## src/rtl/sevenseg_scan_ctrl.sv

```systemverilog
// Scan scheduler for a multiplexed seven-segment display: digit register file,
// blanked time-slicing of the shared segment bus, and per-digit blinking.
module sevenseg_scan_ctrl #(
  parameter int unsigned NUM_DIGITS   = 2,
  parameter int unsigned SCAN_DIV     = 100000,
  parameter int unsigned BLANK_CYC    = 1000,
  parameter int unsigned BLINK_FRAMES = 64,
  localparam int unsigned IDX_W = (NUM_DIGITS > 1) ? $clog2(NUM_DIGITS) : 1
) (
  input  logic                  clk,
  input  logic                  reset,
  input  logic                  wr_valid,
  output logic                  wr_ready,
  input  logic [IDX_W-1:0]      wr_idx,
  input  logic [3:0]            wr_data,
  output logic                  wr_err,
  input  logic [NUM_DIGITS-1:0] blink_mask,
  output logic [NUM_DIGITS-1:0] Enable,
  output logic [3:0]            digit_code,
  output logic                  frame_done
);

  localparam int unsigned SLOT_W  = $clog2(SCAN_DIV);
  localparam int unsigned FRAME_W = $clog2(BLINK_FRAMES + 1);
  localparam int unsigned DEPTH   = 1 << IDX_W;

  typedef enum logic {BLANK, SHOW} state_t;

  state_t                  state, state_nxt;
  logic [SLOT_W-1:0]       slot_cnt, slot_nxt;
  logic [IDX_W-1:0]        cur_idx, idx_nxt;
  logic [FRAME_W-1:0]      frame_cnt, frame_nxt;
  logic                    blink_phase, phase_nxt;
  logic [NUM_DIGITS-1:0]   en_nxt;
  logic [3:0]              code_nxt;
  logic                    fd_nxt;
  logic [3:0]              stored [DEPTH];

  logic wr_fire;
  logic wr_in_range;

  // Only the digit currently lit is protected from tearing.
  assign wr_ready    = !(state == SHOW && wr_idx == cur_idx);
  assign wr_fire     = wr_valid && wr_ready;
  assign wr_in_range = 32'(wr_idx) < NUM_DIGITS;

  // Digit register file.
  always_ff @(posedge clk or negedge reset) begin
    if (!reset) begin
      for (int i = 0; i < int'(DEPTH); i++) stored[i] <= 4'h0;
    end else if (wr_fire && wr_in_range) begin
      stored[wr_idx] <= wr_data;
    end
  end

  // State and registered outputs.
  always_ff @(posedge clk or negedge reset) begin
    if (!reset) begin
      state       <= BLANK;
      slot_cnt    <= '0;
      cur_idx     <= '0;
      frame_cnt   <= '0;
      blink_phase <= 1'b0;
      Enable      <= '0;
      digit_code  <= 4'h0;
      frame_done  <= 1'b0;
      wr_err      <= 1'b0;
    end else begin
      state       <= state_nxt;
      slot_cnt    <= slot_nxt;
      cur_idx     <= idx_nxt;
      frame_cnt   <= frame_nxt;
      blink_phase <= phase_nxt;
      Enable      <= en_nxt;
      digit_code  <= code_nxt;
      frame_done  <= fd_nxt;
      wr_err      <= wr_fire && !wr_in_range;
    end
  end

  // Next-state and output logic.
  always_comb begin
    state_nxt = state;
    slot_nxt  = slot_cnt + SLOT_W'(1);
    idx_nxt   = cur_idx;
    frame_nxt = frame_cnt;
    phase_nxt = blink_phase;
    en_nxt    = Enable;
    code_nxt  = digit_code;
    fd_nxt    = 1'b0;
    case (state)
      BLANK: begin
        // Capture on the first blank cycle; forward a same-edge write to this digit.
        if (slot_cnt == '0) begin
          code_nxt = (wr_fire && wr_idx == cur_idx) ? wr_data : stored[cur_idx];
        end
        if (slot_cnt == SLOT_W'(BLANK_CYC - 1)) begin
          state_nxt = SHOW;
          en_nxt    = (blink_mask[cur_idx] && blink_phase) ? '0
                                                           : (NUM_DIGITS'(1) << cur_idx);
        end
      end
      SHOW: begin
        if (slot_cnt == SLOT_W'(SCAN_DIV - 1)) begin
          state_nxt = BLANK;
          slot_nxt  = '0;
          en_nxt    = '0;
          if (cur_idx == IDX_W'(NUM_DIGITS - 1)) begin
            idx_nxt = '0;
            fd_nxt  = 1'b1;
            if (frame_cnt == FRAME_W'(BLINK_FRAMES - 1)) begin
              frame_nxt = '0;
              phase_nxt = ~blink_phase;
            end else begin
              frame_nxt = frame_cnt + FRAME_W'(1);
            end
          end else begin
            idx_nxt = cur_idx + IDX_W'(1);
          end
        end
      end
    endcase
  end

endmodule

```

## config.mk

```make
export PLATFORM = asap7
export DESIGN_NAME = sevenseg_scan_ctrl
export DESIGN_NICKNAME = d
export VERILOG_FILES = /design/src/rtl/sevenseg_scan_ctrl.sv
export SDC_FILE = /design/constraint.sdc
export NUM_CORES = 1
export LEC_CHECK = 0
export BUFFER_PORTS_ARGS = -buffer_cell BUFx2_ASAP7_75t_R
export CORE_ASPECT_RATIO = 1.2
export CORE_MARGIN = 1
export CORE_UTILIZATION = 64
export CORNER = WC
export CTS_CLUSTER_DIAMETER = 8
export DETAILED_ROUTE_END_ITERATION = 8
export PLACE_DENSITY_LB_ADDON = 0.1
export SLEW_MARGIN = 30
export SYNTH_ARGS = -nofsm -noshare
export SYNTH_HDL_FRONTEND = slang
export SYNTH_SLANG_ARGS = --single-unit
```

## constraint.sdc

```tcl
# times in ps, capacitances in fF
create_clock -name clk -period 690 [get_ports clk]
set_input_delay 69 -clock clk [delete_from_list [all_inputs] [get_ports clk]]
set_output_delay 69 -clock clk [all_outputs]
set_load 2 [all_outputs]
```

## Yosys cells after proc, flatten, opt, wreduce, memory -nomap -nowiden

Cells that the tools add are included.

| word-level totals | value |
|---|---|
| register bits after elaboration | 42 |
| bits of input ports | 10 |
| output and inout bits | 9 |
| word-level logic and storage cells | 63 |

| operators by class | value |
|---|---|
| $add $sub $neg | 3 |
| magnitude comparators | 4 |
| eq/ne operators | 6 |
| shift operators | 1 |
| mux-type cells | 23 |
| bitwise logic cells | 4 |
| reductions and logical operators | 12 |

Operators by type and width:

| cell | count |
|---|---|
| $mux 17 | 2 |
| $mux 4 | 5 |
| $add 17x1->17 const B | 1 |
| $eq 17x10->1 const B | 1 |
| $eq 17x17->1 const B | 1 |
| $logic_not 17->1 | 1 |
| $bwmux 8 | 1 |
| $mux 1 | 8 |
| $add 7x1->7 const B | 1 |
| $eq 7x6->1 const B | 1 |
| $mux 7 | 1 |
| $mux 2 | 3 |
| $reduce_and 2->1 | 3 |
| $logic_and 1x1->1 | 5 |
| $demux 4 s1 | 1 |
| $ge 2x2->1 const B | 2 |
| $not 1->2 | 2 |
| $pmux 2 s2 | 1 |
| $reduce_and 4->1 | 1 |
| $reduce_and 3->1 | 1 |
| $lt 1x2->1 const B | 1 |
| $lt 2x1->1 const B | 1 |
| $ne 2x1->1 const B | 1 |
| $ne 2x2->1 const B | 1 |
| 6 further kinds | 7 |

## Logic depth before layout (Yosys ltp)

| depth | value |
|---|---|
| word-level depth | 6 |
| gate-level depth with buffers | 5 |
| mapped depth without buffers | 4 |

## Worst setup path before layout

Ideal clock, no wire load.

| timing | value |
|---|---|
| kind | register to register |
| start | register slot_cnt[1] |
| end | register frame_cnt[5] |
| library setup time | 34.3 ps |
| data arrival time | 423.9 ps |
| required time | 655.7 ps |
| slack | 231.8 ps |
| stages on the path, launching flop included | 6 |
| path buffers | 1 |
| period minus slack after synthesis | 458.2 ps |
| cell sequence | DFFASRHQNx1 -> OR5x1 -> OR3x1 -> BUFx3 -> OR5x1 -> XOR2x2 |

| on the way | value |
|---|---|
| cells in the longest elaborated chain, start to end | 2 |

Ends and longest elaborated chain:

| item | RTL line | source |
|---|---|---|
| from (decl) | 30 | `logic [SLOT_W-1:0] slot_cnt, slot_nxt;` |
| from (signal assigned) | 70 | `slot_cnt <= slot_nxt;` |
| $eq 17x17->1 | 104 | `if (slot_cnt == SLOT_W'(SCAN_DIV - 1)) begin` |
| $reduce_and 3->1 (no line) | -- |  |
| to (signal assigned) | 72 | `frame_cnt <= frame_nxt;` |
| to (decl) | 32 | `logic [FRAME_W-1:0] frame_cnt, frame_nxt;` |

Every way passes these cells.
A chain may end at the register's enable or synchronous reset.

## Worst setup path in the final report

| timing | value |
|---|---|
| start | register slot_cnt[0] |
| end | register slot_cnt[12] |

| on the way | value |
|---|---|
| cells in the longest elaborated chain, start to end | 3 |
| elaborated cells on any way between the ends | 4 |
| classes of those cells | add/sub (1); eq/ne (1); mux (2) |

Ends and longest elaborated chain:

| item | RTL line | source |
|---|---|---|
| $add 17x1->17 or $eq 17x17->1 (tied branches) | 84, 104 |  |
| $mux 17 | 104 |  |
| $mux 17 * | 91 | `case (state)` |
| named net slot_nxt[12] | 30 |  |

The timed path passes the listed nets; every way through them passes the cells marked *.

==> summary.md <==
| Metric | Value |
|---|---|
| Clk root buf | BUFx2 |
| Post-synth cell types | 29 |
| Final hold violation count | 0 |
| IO buf count | 17 |
| Synth warn | 1 |
| Initial Util | 66.0% |
| Clock transition at the registers of the reported paths | 58 ps |
| Worst Skew | approximately 9.7 ps |
| Setup_tns | 0 ps |
| Largest net degree at the start of global routing | 23 |
| Headroom to the max-slew limit | 53.4% |
| Period utilization | slightly above 70% |
| Hold slack | 10.7 ps |
| Worst hold path class | in -> reg |
| WP data arrival | 558 ps |
| Grt ovf | 0 |
| Data required, critical path | 746 ps |
| Fin nets | between 200 and 300 |
| First-pass GRT wire length | 880 µm |
| Worst setup SP type | register |
| Clock Tree Buf Depth | 2 |
| Clock sink count | 42 |
| Die height | 9.75 µm |
| Cell area after layout | 37.1 µm² |
| CTS tree | done |
| First DRT Iteration DRCs | 66 |
| Final wirelength | 542 µm |
| Final setup viols | 0 |
| # IOs | 19 |
| Mapped Avg Cell Area | 0.156 µm² |
| Share of cells above drive strength 1 | 27.2% |
| Core footprint | 48.6 µm² |
| Seq/Total Area, Yosys | 49.6% |
| Inserted Clock Buffers | 5 |
| ANT cells | 0 |
| Status | finished, final reports clean |
| Initial DRT Pass Iterations | 2 |
| H-tree lvl count | 2 |
| PD cells | 2210 mW/mm² |
| WHS Path Cells | 2 |
| RePlAce Congestion | 0.523 |
| # rows | 28 |
| Worst setup EP type | register |
| Seq cells post-synth | 42 |
| Kind of critical path | reg -> reg |
| Via density | 6.70 |
| Synthesized instance count | 205 |
| RSZ-0062 raised after global routing | false |
| Worst reg2reg path depth | 5 |
| Post-DP HPWL | a little over 400 µm |
| IR drop worst, VDD | 0.769 mV |
| Number of global-route vias before repair | 1931 |
| P&R area growth vs syn | 15.7% |
| Post-DP Area | ~36 µm² |
| Leakage | 354 nW |
| Die width | 8.46 µm |
| DRC | 0 |
| Detail Route Antenna Nets | 0 |
| Worst-Skew Late Latency | between 80 and 90 ps |
| Worst slew pin tran | 149 ps |
| CP max FO | 11 |
| Tmin final | around 500 ps |
| Post-Syn Area | 32.1 µm² |
| Total of max-cap violations | 0 |
| Die ar. | 82.5 µm² |
| WL per Instance | around 1.7 µm |
| Max-slew violations | 0 |
| Total Routing Usage GR | approximately 8.5% |
| Routed vias | 2151 |
| Max Clk Rate | 1990 MHz |
worst max-delay path, cell delays in order, from the launching register on:
cell,delay (ps)
DFFASRHQNx1,139
OR5x1,83
BUFx2,60
OR2x2,54
OR5x1,83
XOR2x2,56
layout by cell type, fill, tap and decap left out, types with 2 or more instances in the layout:
cell type / count
OA21x2: 5
NOR3x1: 2
AO221x1: 4
AOI21x1: 5
BUFx2: 25
OAI21x1: 7
OR3x1: 12
AND4x1: 6
OR5x1: 7
AND2x2: 10
OR4x1: 8
TIEHIx1: 42
OR2x2: 4
DFFASRHQNx1: 42
OA211x2: 5
AND3x1: 5
XNOR2x2: 4
OA221x2: 2
INVx1: 23
NAND2x1: 10
AO21x1: 9
NOR2x1: 7
XOR2x2: 13
area by class of cell:
class | count | area (µm²)
Clock buffer | 7 | 0.744
Clock inverter | 1 | 0.0875
Fill cell | 269 | 11.5
Inverter | 23 | 1.01
Multi-Input combinational cell | 129 | 14.4
Sequential cell | 42 | 15.9
Tap cell | 56 | 1.63
Tie cell | 43 | 1.88
Timing Repair Buffer | 20 | 1.46
synth_stat cells:
master       instances  share of area [%]
AND2x2              10                2.7
AND3x1               5                1.4
AND4x1               6                1.9
AND5x1               1               0.36
AO21x1               9                2.5
AO221x1              4                1.8
AO33x2               1               0.45
AOI21x1              5                1.8
BUFx2                8                1.8
BUFx3                1               0.27
DFFASRHQNx1         42                 50
INVx1               23                3.1
NAND2x1             10                2.7
NAND3x1              1               0.50
NOR2x1               7                1.9
NOR3x1               2                1.0
OA211x2              5                1.8
OA21x2               5                1.6
OA221x2              2                1.5
OAI21x1              7                2.5
OAI22x1              1               0.45
OR2x2                4                1.1
OR3x1               12                3.3
OR4x1                8                2.5
OR5x1                7                2.5
TIEHIx1              1               0.14
TIELOx1              1               0.14
XNOR2x2              4                2.0
XOR2x2              13                6.5
sequential cells by signal (all words and copies together), names as in the netlist:
name and cells:
Enable 2, blink_phase 1, cur_idx 1, digit_code 4, frame_cnt 7, frame_done 1, slot_cnt 17, state 1
stored 8
stage by stage:
stage	util (%)	std cells	total power, W	setup slack (ps)
2_1_floorplan	-	246	0.0000472	232
3_3_place_gp	74.5	312	0.0000499	209
3_5_place_dp	74.5	312	0.0000500	199
4_1_cts	76.4	321	0.0000821	188
5_1_grt	76.4	321	0.0000840	180
6_report	76.4	321	0.0000819	189
kinds of logic after synthesis:
| logic type | after synthesis | share of synthesized area (%) |
|---|---|---|
| flip-flops | 42 | 49.6 |
| other | 2 | 0.273 |
| AND/OR/NAND/NOR | 73 | 22.0 |
| buffers and inverters | 32 | 5.23 |
| AO/OA/AOI/OAI | 39 | 14.4 |
| XOR/XNOR | 17 | 8.50 |
layer usage:
layer	up-vias	track usage [%]	routed length, µm
M1	787	-	-
M2	1215	16.8	174
M3	131	19.2	302
M4	18	2.45	49
M5	0	2.41	15
M6	0	0	0
M7	-	0	0
where the power goes:
group          internal [W]  switching, W
combinational    0.00000417    0.00000540
sequential        0.0000380    0.00000117
clock             0.0000150     0.0000178
total             0.0000571     0.0000244
repair_timing:
action                                  in CTS  in global routing
endpoints found under the setup margin       0                  0
hold endpoints to repair                    14                  0
resized for setup                            0                  0
hold buffers                                 1                  0
setup buffers                                0                  0
worst paths after layout:
path | startpoint | to | slack [ps]
max | slot_cnt[0] | slot_cnt[12] | 189
min | wr_data[0] | stored[4] | 11
max reg2reg | slot_cnt[0] | slot_cnt[12] | 189
min reg2reg | digit_code[1] | digit_code[1] | 83
max in group asynchronous | reset | stored[7] | 512
min in group asynchronous | reset | frame_cnt[3] | 19
No activity file was read; power rests on OpenSTA's default activity.
